--- config.mk ---
export PLATFORM = asap7
export DESIGN_NAME = logic_gate_pipe
export DESIGN_NICKNAME = d
export VERILOG_FILES = /design/src/rtl/logic_gate_pipe.sv
export SDC_FILE = /design/constraint.sdc
export NUM_CORES = 1
export LEC_CHECK = 0
export ABC_AREA = 1
export BUFFER_PORTS_ARGS = -buffer_cell BUFx2_ASAP7_75t_R
export CAP_MARGIN = 0
export CORE_MARGIN = 2.5
export CORE_UTILIZATION = 30
export CORNER = WC
export CTS_CLUSTER_DIAMETER = 50
export DETAILED_ROUTE_END_ITERATION = 7
export SLEW_MARGIN = 5
export SYNTH_ARGS = -nofsm -noshare
export SYNTH_HDL_FRONTEND = slang
export SYNTH_SLANG_ARGS = --single-unit
--- constraint.sdc ---
# times in ps, capacitances in fF
create_clock -name clk -period 490 [get_ports clk]
set_input_delay 49 -clock clk [delete_from_list [all_inputs] [get_ports clk]]
set_output_delay 49 -clock clk [all_outputs]
set_load 10 [all_outputs]
--- src/rtl/logic_gate_pipe.sv ---
// Pipelined, flow-controlled bitwise logic primitive: reduces NUM_IN operand buses with one of eight ops.
// Define LOGIC_GATE_PIPE_STATS_EN to add the result_cnt/stall_cnt statistics ports.
module logic_gate_pipe #(
  parameter int WIDTH  = 8,
  parameter int NUM_IN = 2,
  parameter int STAGES = 2
) (
  input  logic                    clk,
  input  logic                    rst,
  input  logic                    in_valid,
  output logic                    in_ready,
  input  logic [2:0]              op,
  input  logic [NUM_IN*WIDTH-1:0] a,
  output logic                    out_valid,
  input  logic                    out_ready,
  output logic [WIDTH-1:0]        out
`ifdef LOGIC_GATE_PIPE_STATS_EN
  ,
  output logic [31:0]             result_cnt,
  output logic [31:0]             stall_cnt
`endif
);

  typedef enum logic [2:0] {
    OP_AND  = 3'b000,
    OP_OR   = 3'b001,
    OP_XOR  = 3'b010,
    OP_NAND = 3'b011,
    OP_NOR  = 3'b100,
    OP_XNOR = 3'b101,
    OP_PASS = 3'b110,
    OP_NOT  = 3'b111
  } op_e;

  logic [WIDTH-1:0] and_red;
  logic [WIDTH-1:0] or_red;
  logic [WIDTH-1:0] xor_red;
  logic [WIDTH-1:0] result;

  always_comb begin
    and_red = '1;
    or_red  = '0;
    xor_red = '0;
    for (int i = 0; i < NUM_IN; i++) begin
      and_red = and_red & a[i*WIDTH +: WIDTH];
      or_red  = or_red  | a[i*WIDTH +: WIDTH];
      xor_red = xor_red ^ a[i*WIDTH +: WIDTH];
    end
  end

  always_comb begin
    result = '0;
    case (op_e'(op))
      OP_AND:  result = and_red;
      OP_OR:   result = or_red;
      OP_XOR:  result = xor_red;
      OP_NAND: result = ~and_red;
      OP_NOR:  result = ~or_red;
      OP_XNOR: result = ~xor_red;
      OP_PASS: result = a[WIDTH-1:0];
      OP_NOT:  result = ~a[WIDTH-1:0];
      default: result = '0;
    endcase
  end

  logic [WIDTH-1:0]  stage_data [STAGES];
  logic [STAGES-1:0] stage_valid;
  logic [STAGES-1:0] stage_load;

  // A stage may load if it or any stage after it is empty, or the output is taken.
  always_comb begin
    logic room;
    room       = out_ready;
    stage_load = '0;
    for (int k = STAGES - 1; k >= 0; k--) begin
      room          = room | ~stage_valid[k];
      stage_load[k] = room;
    end
  end

  always_ff @(posedge clk or posedge rst) begin
    if (rst) begin
      stage_valid <= '0;
      for (int k = 0; k < STAGES; k++) begin
        stage_data[k] <= '0;
      end
    end else begin
      if (stage_load[0]) begin
        stage_valid[0] <= in_valid;
        if (in_valid) begin
          stage_data[0] <= result;
        end
      end
      for (int k = 1; k < STAGES; k++) begin
        if (stage_load[k]) begin
          stage_valid[k] <= stage_valid[k-1];
          if (stage_valid[k-1]) begin
            stage_data[k] <= stage_data[k-1];
          end
        end
      end
    end
  end

  assign in_ready  = stage_load[0];
  assign out_valid = stage_valid[STAGES-1];
  assign out       = stage_data[STAGES-1];

`ifdef LOGIC_GATE_PIPE_STATS_EN
  logic [31:0] result_cnt_r;
  logic [31:0] stall_cnt_r;

  // Both counters wrap naturally at 32 bits.
  always_ff @(posedge clk or posedge rst) begin
    if (rst) begin
      result_cnt_r <= '0;
      stall_cnt_r  <= '0;
    end else begin
      if (out_valid && out_ready) begin
        result_cnt_r <= result_cnt_r + 32'd1;
      end
      if (out_valid && !out_ready) begin
        stall_cnt_r <= stall_cnt_r + 32'd1;
      end
    end
  end

  assign result_cnt = result_cnt_r;
  assign stall_cnt  = stall_cnt_r;
`endif

endmodule

Word-level counts from Yosys, hierarchy flattened. Index checks and enable logic that the tools add are counted. W data, S select, Z words.

Eq/ne operators: 7. Mux-type cells: 1. Bitwise logic cells: 11. Reduce and logical (&&, ||, !) cells: 3.

Operators with widths (count): $pmux W8 S8 (1); $not A8 Y8 (4); $eq A3 B3 Y1 const B (4); $and A8 B8 Y8 (1); $or A8 B8 Y8 (1); $xor A8 B8 Y8 (1); $eq A3 B2 Y1 const B (2); $reduce_and A2 Y1 (2); $eq A3 B1 Y1 const B (1); $logic_not A3 Y1 (1); $not A1 Y1 (2); $or A1 B1 Y1 (2).

Flip-flop bits (word level): 18. Input bits: 23. Word-level logic and storage cells: 26.

Logic depth before layout (Yosys ltp). Gate-level depths: netlist of run 1.

Word-level depth: 4. Depth in mapped cells: 7. Gate-level depth less buffers: 6.

Least setup slack after synthesis of run 1. No wires, ideal clock.

Path kind: register to register. Start: register stage_valid[1]. End: register stage_data (netlist bit out[0]). Arrival: 331.1 ps. Setup slack: 124.3 ps. Cell stages (with the launch flop): 6. Buffers on the path: 2. Cell sequence: DFFASRHQNx1 -> INVx1 -> AO21x1 -> BUFx3 -> BUFx6f -> AO21x1.

Cells in the longest elaborated chain, start to end: 3.

RTL lines: start, declared (line 67) `logic [STAGES-1:0] stage_valid;`; start signal, assigned by index (line 96) `stage_valid[k] <= stage_valid[k-1];`; $not A1 Y1 (line 76) `room = room | ~stage_valid[k];`; $or A1 B1 Y1 (line 76); $reduce_and A2 Y1 (no source line); end signal, assigned by index (line 98) `stage_data[k] <= stage_data[k-1];`; end, declared (line 66) `logic [WIDTH-1:0] stage_data [STAGES];`.

Every way passes these cells. A chain may end at the register's enable or synchronous reset.

Final worst setup path of run 1.
Start: register stage_valid[0]. End: register stage_data[13] in the netlist's numbering.

Same word-level chain as after synthesis.

==> results of run 1 <==
## synth_stat cells, types with 2 or more instances
cell type / n
AOI211x1_ASAP7_75t_R: 7
BUFx2_ASAP7_75t_R: 9
DFFASRHQNx1_ASAP7_75t_R: 18
AO21x1_ASAP7_75t_R: 10
XNOR2x2_ASAP7_75t_R: 2
BUFx3_ASAP7_75t_R: 2
NOR2x1_ASAP7_75t_R: 39
OAI22x1_ASAP7_75t_R: 5
INVx1_ASAP7_75t_R: 28
OAI21x1_ASAP7_75t_R: 6
BUFx6f_ASAP7_75t_R: 5
NAND3x1_ASAP7_75t_R: 11
AND2x2_ASAP7_75t_R: 2
AOI21x1_ASAP7_75t_R: 11
NAND2x2_ASAP7_75t_R: 2
AND3x1_ASAP7_75t_R: 3
NAND2x1_ASAP7_75t_R: 34
XOR2x2_ASAP7_75t_R: 8
NOR3x1_ASAP7_75t_R: 12
## worst reg2reg max path, delay by kind of cell (launching register included)
family          cells  stage delay (ps)
simple gates        2               77
buf+inv             2               99
flops               1              102
compound gates      2               43
## per-stage QoR
stage | std cells | utilization | setup slack (ps)
after floorplan | 240 | - | 124.3
after global placement | 326 | 0.3596 | 137.4
after detailed placement | 326 | 0.3596 | 138.7
after CTS | 330 | 0.3641 | 142.1
after global routing | 330 | 0.3641 | 125.3
final | 330 | 0.3641 | 144.0
## layout by cell type (no fill, tap or decap)
cell type / instances
AND2x4_ASAP7_75t_R: 1
AND2x2_ASAP7_75t_R: 2
AND3x1_ASAP7_75t_R: 3
NAND2x1_ASAP7_75t_R: 34
NOR3x2_ASAP7_75t_R: 1
NOR2x1_ASAP7_75t_R: 39
XNOR2x2_ASAP7_75t_R: 2
AND4x1_ASAP7_75t_R: 1
OA21x2_ASAP7_75t_R: 1
INVx5_ASAP7_75t_R: 1
INVx2_ASAP7_75t_R: 1
NAND3x1_ASAP7_75t_R: 11
DFFASRHQNx1_ASAP7_75t_R: 18
AOI211x1_ASAP7_75t_R: 7
BUFx3_ASAP7_75t_R: 1
OAI21x1_ASAP7_75t_R: 6
NOR2x2_ASAP7_75t_R: 1
NOR3x1_ASAP7_75t_R: 12
OAI22x1_ASAP7_75t_R: 5
BUFx2_ASAP7_75t_R: 36
INVx3_ASAP7_75t_R: 1
BUFx8_ASAP7_75t_R: 1
AOI21x1_ASAP7_75t_R: 11
XOR2x2_ASAP7_75t_R: 8
INVx1_ASAP7_75t_R: 28
TIEHIx1_ASAP7_75t_R: 18
AO21x1_ASAP7_75t_R: 10
NAND2x2_ASAP7_75t_R: 2
## power by group through the flow
| stage | Combinational [W] | Sequential [W] | Clock [W] |
|---|---|---|---|
| 2_1_floorplan | 0.0000556 | 0.0000427 | 0 |
| 3_3_place_gp | 0.0000623 | 0.0000429 | 0 |
| 3_5_place_dp | 0.0000625 | 0.0000430 | 0 |
| 4_1_cts | 0.0000627 | 0.0000421 | 0.0000211 |
| 5_1_grt | 0.0000654 | 0.0000425 | 0.0000222 |
| 6_report | 0.0000618 | 0.0000420 | 0.0000206 |
## worst max-delay path by stage
stage | startpoint | to
after global placement | op[2] | stage_data[11]
after CTS | stage_valid[0] | stage_data[13]
after global routing | stage_valid[0] | stage_data[13]
after floorplan | stage_valid[1] | out[0]
final | stage_valid[0] | stage_data[13]
after detailed placement | op[2] | stage_data[11]
## cell type report
| class | instances | area [sq um] | area share |
|---|---|---|---|
| multi-input cells | 157 | 18.01 | 0.5637 |
| flip-flops and latches | 18 | 6.823 | 0.2136 |
| repair buffers | 34 | 2.493 | 0.07805 |
| well taps | 68 | 1.983 | 0.06207 |
| inverters | 31 | 1.458 | 0.04564 |
| tie cells | 18 | 0.7873 | 0.02465 |
| clock buffers | 4 | 0.3937 | 0.01232 |
## registers in the layout, indices dropped and copies added (netlist names)
register / count
stage_data: 8
stage_valid: 2
out: 8
## layer usage
| metal | wire [microns] | part of all wire |
|---|---|---|
| M7 | 0 | 0 |
| M3 | 221 | 0.43 |
| M5 | 30 | 0.058 |
| M2 | 210 | 0.41 |
| M6 | 0 | 0 |
| M4 | 50 | 0.097 |
## cells by family after synthesis
kind of cell	after synthesis	synth area share
compound gates	40	0.1762
xor+xnor	10	0.05750
buf+inv	47	0.1082
flops	18	0.2446
other cells	1	0.001568
simple gates	107	0.4119
==> metrics.cfg, run 1 <==
[power]
power.share.switching = 0.4443
share_seq_of_total_power = 0.337
power.share.combinational = 0.497
ir_drop_mv = 1.288
share_clk_of_total_power = 0.166
power-per-cell-area_nw_per_um2 = 3896
power.total_w = 0.0001245
total_switching_power_w = 0.00005529
power.static_leakage_nw = 266.6
p_int_w = 0.00006890

[sta]
post-route-period-util = 0.7062
totalNegativeSetupSlack_ps = 0
rsz0062_at_grt = no
tightest_slew_ps = 233.5
fin_hold_ws_ps = 7.041
finalCriticalPeriod_ps = 346.0
fmax_mhz = 2890
final-setup-viol-count = 0
final-hold-violation-count = 0
clock_skew_ps = 4.182
finalMaxSlewViolations = 0
maxSlewHeadroom = 0.2704

[detailed_routing]
drt_pass_1_iters = 2
via_count = 1818
post_drt_wl_per_cell_microns = 1.555
detail_route.drc_violations = 0
antenna_violation_net_count_after_detailed_routing = 0
detail_route.wirelength_microns = 513
vias_per_cell = 5.509
iter_0_drt_violations = 54

[grt]
m3_usage = 0.05444
grt_start_max_net_pins = 19
grt.busiest_layer = M2
grt_util_m4 = 0.01495
grt.overflow.total = 0
first_pass_grt_wire_length_microns = 849
number_of_global_route_vias_before_repair = 1707
grtUsagem2 = 0.06620
global_route.usage.total = 0.03006

[critical_path]
cp_num_cells = 6
worst-path-buf-inv = 2
regToRegSetupSlack_ps = 144
cp_top_family = flip-flops
crit_path_max_incr_delay_ps = 102
worstSetupEndpointType = flop
worstSetupStartpointType = flop
slowest_cell_on_the_critical_path = DFFASRHQNx1_ASAP7_75t_R
cp.required_ps = 530
worstReg2RegEnd = stage_data[13]
timing.critical_path.fanout_max = 16
path_class = flop to flop
critical_path.reg2reg.startpoint = stage_valid[0]
endpoint_arrival_time_on_the_critical_path_ps = 386
worstPathCellList = INVx1 -> AOI21x1 -> BUFx3 -> NAND2x1 -> NOR3x1 -> AOI21x1
length_in_cells_of_the_worst_reg_to_reg_path = 6
crit_top_cell = AOI21x1_ASAP7_75t_R

[floorplan]
die_area_sq_um = 214.4
die_y_microns = 14.64
initial_core_util = 0.3179
die_w_microns = 14.64
rows = 34
core_area_sq_um = 87.74
pin_count = 33

[yosys]
synth.yosys.warnings = 1
synth.ff_latch_count = 18
seq_area_frac_synth = 0.2446
synth_top_area_share = 0.2446
ys_dominant_reg_cell = DFFASRHQNx1_ASAP7_75t_R
ys_async_sr_fraction = 1.000
synthDistinctLibCells = 28
synthesis.area_sq_um = 27.89
synth.largest_area_cell = DFFASRHQNx1_ASAP7_75t_R
post_synth_main_area_contributors = DFFASRHQNx1_ASAP7_75t_R (24%), NOR2x1_ASAP7_75t_R (12%), NAND2x1_ASAP7_75t_R (11%), NOR3x1_ASAP7_75t_R (6.9%), NAND3x1_ASAP7_75t_R (6.3%)
syn-instance-count = 223
synth.avg_cell_area_sq_um = 0.1251

[clocking]
tritoncts = done
clock_sinks = 18
cts-root-buf = BUFx2_ASAP7_75t_R
cts-htree-levels = 1
clk_pin_slew_ps = 46
clock_tree.buffer_depth = 2
ctsResizeCount = 0
cts_inserted_buffers = 3
cts_setup_buffers = 0
worst_skew_pair.late_latency_ps = 66
ctsHoldBuffers = 0

[min_path]
holdPathStages = 3
min_delay_path_class = primary input to flop
holdCritStartpoint = in_valid
timing.hold.worst_endpoint = stage_valid[0]

[flow_run]
drv_cap = 0

[placed_design]
numPortBuffers = 32
dpl-instance-area_sq_um = 31.55
finalWeightedCongestion = 0.5004
place.detailed.hpwl_microns = 439.5

[layout]
stdcell_area_sq_um = 31.94
area.growth.synth_to_final_pct = 14.53
nets = 286
fillerInstances = 457
fraction_of_final_layout_cells_sized_beyond_drive_strength_1 = 0.2252
antenna-diode-count = 0

[run_status]
outcome = complete, no violations

(Power assumes the default switching activity.)
==> run 2, diff against run 1 <==
- clock period: 490 -> 330 ps (I/O delays scaled with it)
==> run 2 against run 1 <==
Against the previous run:
- critical path depth unchanged
- final area increased by 4.1%
- critical path type unchanged
- largest cell class unchanged
- register-to-register slack got worse by 130 ps
- largest power group unchanged
- hold slack gained 4.7 ps
- wire length rose by 3.9%
- worst setup slack worse by 130 ps
==> metrics.cfg, run 2 (synthesis gave the netlist of run 1 again) <==
[sta]
fmax_mhz = 3135  ; +8.5%
tightest_slew_ps = 232.1  ; -1.340 ps
final.setup.worst_slack_ps = 11.04  ; -132.9 ps
rsz0062_at_grt = yes
post-route-period-util = 0.9666  ; +0.2604
final-hold-violation-count = 0  ; unchanged
maxSlewHeadroom = 0.2746  ; +0.004187
finalCriticalPeriod_ps = 319.0  ; -27.06 ps
finalMaxSlewViolations = 0  ; unchanged
final-setup-viol-count = 0  ; unchanged
clock_skew_ps = 6.898  ; +2.715 ps

[clocking]
tritoncts = done
worst_skew_pair.late_latency_ps = 67  ; +2 ps
clk_pin_slew_ps = 49  ; +3 ps
cts_inserted_buffers = 3  ; unchanged
clock_tree.buffer_depth = 2  ; unchanged
clock_sinks = 18  ; unchanged
cts-htree-levels = 1  ; unchanged
cts-root-buf = BUFx2_ASAP7_75t_R

[critical_path]
slowest_cell_on_the_critical_path = DFFASRHQNx1_ASAP7_75t_R
worstPathCellList = NOR2x1 -> AOI21x1 -> BUFx6f -> NAND2x1 -> NOR3x1 -> AOI21x1
crit_path_max_incr_delay_ps = 113  ; +11 ps
worstSetupStartpointType = flop
cp.required_ps = 368  ; -162 ps
path_class = flop to flop
worstSetupEndpointType = flop
crit_top_cell = AOI21x1_ASAP7_75t_R
endpoint_arrival_time_on_the_critical_path_ps = 357  ; -29 ps
timing.critical_path.fanout_max = 13  ; -3
regToRegSetupSlack_ps = 11  ; -133 ps

[placed_design]
dp_worst_setup_slack_ps = 12.94  ; -125.7 ps
post-place-cells = 332  ; +1.8%
finalWeightedCongestion = 0.5195  ; +3.8%
place.detailed.hpwl_microns = 449.8  ; +2.3%
numPortBuffers = 32  ; unchanged

[power]
power.static_leakage_nw = 288.7  ; +8.3%
power-per-cell-area_nw_per_um2 = 5673  ; +46%
ir_drop_mv = 1.880  ; +46%
power.total_w = 0.0001887  ; +52%

[flow_run]
drv_cap = 0  ; unchanged

[layout]
antenna-diode-count = 0  ; unchanged
post-route-util = 0.3790  ; +0.01496
mostFrequentLayoutCell = BUFx2_ASAP7_75t_R
post_layout_nonfiller_instances = 345  ; +4.5%
area.growth.synth_to_final_pct = 19.23
fraction_of_final_layout_cells_sized_beyond_drive_strength_1 = 0.2708  ; +0.04557
nets = 301  ; +5.2%
most-common-layout-cells = BUFx2_ASAP7_75t_R (45), NOR2x1_ASAP7_75t_R (39), NAND2x1_ASAP7_75t_R (34), INVx1_ASAP7_75t_R (27)
fillerInstances = 479  ; +4.8%

[detailed_routing]
detail_route.wirelength_microns = 533  ; +3.9%
route.layer.m2.wl_microns = 219  ; +4.3%
post_drt_wl_per_cell_microns = 1.545  ; -0.62%
m3_length_microns = 224  ; +1.4%
m4RoutedLength_microns = 56  ; +12%
vias_per_cell = 5.409  ; -1.8%
drt_pass_1_iters = 2  ; unchanged
detail_route.drc_violations = 0  ; unchanged
iter_0_drt_violations = 20  ; -63%
via_count = 1866  ; +2.6%
antenna_violation_net_count_after_detailed_routing = 0  ; unchanged
topRoutingLayerUsed = M5

[min_path]
min_delay_path_class = primary input to flop

[grt]
grt.overflow.total = 0  ; unchanged
first_pass_grt_wire_length_microns = 840  ; -1.1%
number_of_global_route_vias_before_repair = 1684  ; -1.3%
grt_start_max_net_pins = 19  ; unchanged
global_route.usage.total = 0.03025  ; +0.0001899

[run_status]
outcome = complete, no violations

[floorplan]
initial_core_util = 0.3179  ; unchanged
die_w_microns = 14.64  ; unchanged
rows = 34  ; unchanged
core_area_sq_um = 87.74  ; unchanged
pin_count = 33  ; unchanged
die_y_microns = 14.64  ; unchanged
die_area_sq_um = 214.4  ; unchanged

run 2: cell types whose count changed in the layout (fill, tap and decap cells not counted), sizes merged:
cell  before  now
BUF       38   53
run 2: path summary, 6_finish.rpt:
| path | start | end | cells after the start |
|---|---|---|---|
| worst max register to register | stage_valid[1] | stage_data[13] | 6 |
| worst min-delay path | a[6] | stage_data[14] | 3 |
| max in group asynchronous | rst | stage_data[13] | 2 |
| min in group asynchronous | rst | out[6] | 2 |
| worst min register to register | out[1] | out[1] | 2 |
| worst max-delay path | stage_valid[1] | stage_data[13] | 6 |
run 2: repair_timing:
item                                    CTS  global route
endpoints found under the setup margin    1             5
hold endpoints to repair                  2             0
pin swaps                                 0             1
setup buffers                             0             7
hold buffers                              2             0
resized for setup                         2             1
run 2: per-layer routing:
metal / GRT usage / vias up
M1: - / 790
M2: 0.06911 / 980
M3: 0.05164 / 76
M4: 0.01477 / 20
M5: 0.01353 / 0
M6: 0 / 0
M7: 0 / -
run 2: layout make-up:
class                      count  area, sq um  area share
tap                           68        1.983     0.05962
clock buffer                   4       0.3937     0.01184
tie                           18       0.7873     0.02367
sequential                    18        6.823      0.2052
multi-input combinational    157        18.01      0.5414
inverter                      31        1.473     0.04428
timing repair buffer          49        3.791      0.1140
run 2: worst max-delay path, delay by kind of cell (launching register included):
| family | cells | cell delay (ps) |
|---|---|---|
| AOI/OAI and AO/OA | 2 | 46 |
| DFF | 1 | 113 |
| and+or+nand+nor | 3 | 85 |
| buffers and inverters | 1 | 42 |
run 2: where the power goes:
group / switching, W / leakage [nW] / internal, W
Clock: 0.0000152 / 6.13 / 0.0000153
Sequential: 0.00000459 / 45.4 / 0.0000578
Combinational: 0.0000632 / 237 / 0.0000323
Total: 0.0000830 / 289 / 0.000105
run 2: stage by stage:
stage                     hold WS, ps  area, sq um  TNS, ps
after global placement          71.38        32.11        0
final                           11.76        33.26        0
after detailed placement        71.96        32.11        0
after floorplan                 42.62        28.65        0
after global routing            10.19        33.26  -0.7802
after CTS                       9.781        32.69        0
==> run 3, diff against run 2 <==
- BUFFER_PORTS_ARGS: -buffer_cell BUFx2_ASAP7_75t_R -> -buffer_cell BUFx4_ASAP7_75t_R
==> run 3 against run 2 <==
Against the previous run:
- critical endpoint is now in_ready
- via count fell by 4.6%
- combinational power increased by 2.9%
- clock skew shrank 2.5 ps
- sequential share of layout area hardly changed
- largest cell class unchanged
- wire length decreased by 5.1%
==> metrics.cfg, run 3 (synthesis gave the netlist of run 1 again) <==
[placed_design]
finalWeightedCongestion = 0.5043  ; -2.9%
post-place-cells = 330  ; -0.60%
place.detailed.hpwl_microns = 443.4  ; -1.4%
numPortBuffers = 32  ; unchanged

[layout]
fillerInstances = 469  ; -2.1%
nets = 291  ; -3.3%
fraction_of_final_layout_cells_sized_beyond_drive_strength_1 = 0.2444  ; -0.02640
post_layout_nonfiller_instances = 334  ; -3.2%
most-common-layout-cells = NOR2x1_ASAP7_75t_R (39), NAND2x1_ASAP7_75t_R (34), BUFx4_ASAP7_75t_R (32), INVx1_ASAP7_75t_R (26)
mostFrequentLayoutCell = NOR2x1_ASAP7_75t_R
area.growth.synth_to_final_pct = 19.18  ; about the same
antenna-diode-count = 0  ; unchanged

[grt]
number_of_global_route_vias_before_repair = 1717  ; +2.0%
grt_start_max_net_pins = 19  ; unchanged
global_route.usage.total = 0.02945  ; -0.0008023
first_pass_grt_wire_length_microns = 827  ; -1.5%
grt.overflow.total = 0  ; unchanged

[detailed_routing]
detail_route.wirelength_microns = 506  ; -5.1%
vias_per_cell = 5.329  ; -1.5%
detail_route.drc_violations = 0  ; unchanged
post_drt_wl_per_cell_microns = 1.515  ; -1.9%
via_count = 1780  ; -4.6%
iter_0_drt_violations = 31  ; +55%
antenna_violation_net_count_after_detailed_routing = 0  ; unchanged
drt_pass_1_iters = 4  ; +2

[power]
power-per-cell-area_nw_per_um2 = 5472  ; -3.5%
share_seq_of_total_power = 0.343  ; +0.012
ir_drop_mv = 1.947  ; +3.6%
p_int_w = 0.0001013  ; -3.8%
share_clk_of_total_power = 0.115  ; -0.047
total_switching_power_w = 0.00008027  ; -3.3%
power.share.combinational = 0.542  ; +0.034
power.static_leakage_nw = 298.2  ; +3.3%
power.share.switching = 0.4413  ; +0.001079

[critical_path]
regToRegSetupSlack_ps = 17  ; +6 ps
worstSetupStartpointType = flop
slowest_cell_on_the_critical_path = DFFASRHQNx1_ASAP7_75t_R
path_class = flop to output port
worstPathCellList = NOR2x1 -> NAND2x1 -> BUFx4
worstSetupEndpointType = output port
cp.required_ps = 297  ; -71 ps
endpoint_arrival_time_on_the_critical_path_ps = 285  ; -72 ps
timing.critical_path.fanout_max = 2  ; -11
crit_path_max_incr_delay_ps = 104  ; -9 ps

[min_path]
min_delay_path_class = primary input to flop

[sta]
tightest_slew_ps = 226.6  ; -5.538 ps
finalMaxSlewViolations = 0  ; unchanged
final-setup-viol-count = 0  ; unchanged
maxSlewHeadroom = 0.2919  ; +0.01731
post-route-period-util = 0.9628  ; -0.003801
clock_skew_ps = 4.396  ; -2.502 ps
fmax_mhz = 3148  ; +0.39%
totalNegativeSetupSlack_ps = 0  ; unchanged
rsz0062_at_grt = no
finalCriticalPeriod_ps = 317.7  ; -1.254 ps
final-hold-violation-count = 0  ; unchanged

[floorplan]
pin_count = 33  ; unchanged
die_w_microns = 14.64  ; unchanged
core_area_sq_um = 87.74  ; unchanged
initial_core_util = 0.3179  ; unchanged
die_y_microns = 14.64  ; unchanged
die_area_sq_um = 214.4  ; unchanged
rows = 34  ; unchanged

[clocking]
worst_skew_pair.late_latency_ps = 63  ; -4 ps
clk_pin_slew_ps = 42  ; -7 ps
cts-root-buf = BUFx2_ASAP7_75t_R
cts_inserted_buffers = 3  ; unchanged
ctsHoldBuffers = 0  ; -2
tritoncts = done
clock_tree.buffer_depth = 2  ; unchanged
clock_sinks = 18  ; unchanged
cts-htree-levels = 1  ; unchanged

[run_status]
outcome = complete, no violations

[flow_run]
drv_cap = 0  ; unchanged

-- run 3: worst paths after layout --
kind	to	depth (start not counted)	startpoint
max	in_ready	3	stage_valid[1]
min	stage_valid[0]	3	in_valid
max reg2reg	stage_data[13]	6	stage_valid[1]
min reg2reg	out[6]	2	out[6]
max in group asynchronous	stage_data[12]	2	rst
min in group asynchronous	out[7]	2	rst
-- run 3: area by class of cell --
type / instances / area [sq um] / share of cell area
Clock buffer: 3 / 0.2187 / 0.006579
Inverter: 31 / 1.487 / 0.04474
Multi-Input combinational cell: 157 / 18.01 / 0.5417
Sequential cell: 18 / 6.823 / 0.2053
Tap cell: 68 / 1.983 / 0.05965
Tie cell: 18 / 0.7873 / 0.02368
Timing Repair Buffer: 39 / 3.937 / 0.1184
-- run 3: power by group through the flow --
stage               logic (W)  registers [W]  clock network (W)
floorplan           0.0000825      0.0000634                  0
global route         0.000104      0.0000632          0.0000231
detailed placement  0.0000997      0.0000639                  0
finish              0.0000986      0.0000624          0.0000209
global placement    0.0000993      0.0000637                  0
CTS                 0.0000999      0.0000626          0.0000217
-- run 3: what timing repair did --
action | CTS | global route
endpoints found under the hold margin | 0 | 0
resized for setup | 0 | 1
setup endpoints to repair | 0 | 2
setup buffers | 0 | 1
-- run 3: critical path: cells and delay by family, from the launching register on --
kind                   cells  cell delay [ps]
and+or+nand+nor            2               57
DFF                        1              104
buffers and inverters      1               59
-- run 3: stage by stage --
| step | hold WS, ps | util | area, sq um | total power (W) | worst slack [ps] |
|---|---|---|---|---|---|
| 6_report | 8.397 | 0.3789 | 33.24 | 0.0001819 | 12.29 |
| 5_1_grt | 6.560 | 0.3789 | 33.24 | 0.0001906 | 1.321 |
| 4_1_cts | 6.489 | 0.3779 | 33.15 | 0.0001841 | 0.9645 |
| 3_5_place_dp | 84.64 | 0.3754 | 32.94 | 0.0001636 | 12.56 |
| 3_3_place_gp | 85.31 | 0.3754 | 32.94 | 0.0001630 | 20.77 |
| 2_1_floorplan | 42.62 | - | 28.65 | 0.0001459 | 2.192 |
-- run 3: metal layers --
layer / track usage / share of wire / wire length (microns)
M7: 0 / 0 / 0
M6: 0 / 0 / 0
M5: 0.01297 / 0.061 / 31
M4: 0.01366 / 0.079 / 40
M3: 0.05164 / 0.44 / 221
M2: 0.06647 / 0.42 / 213
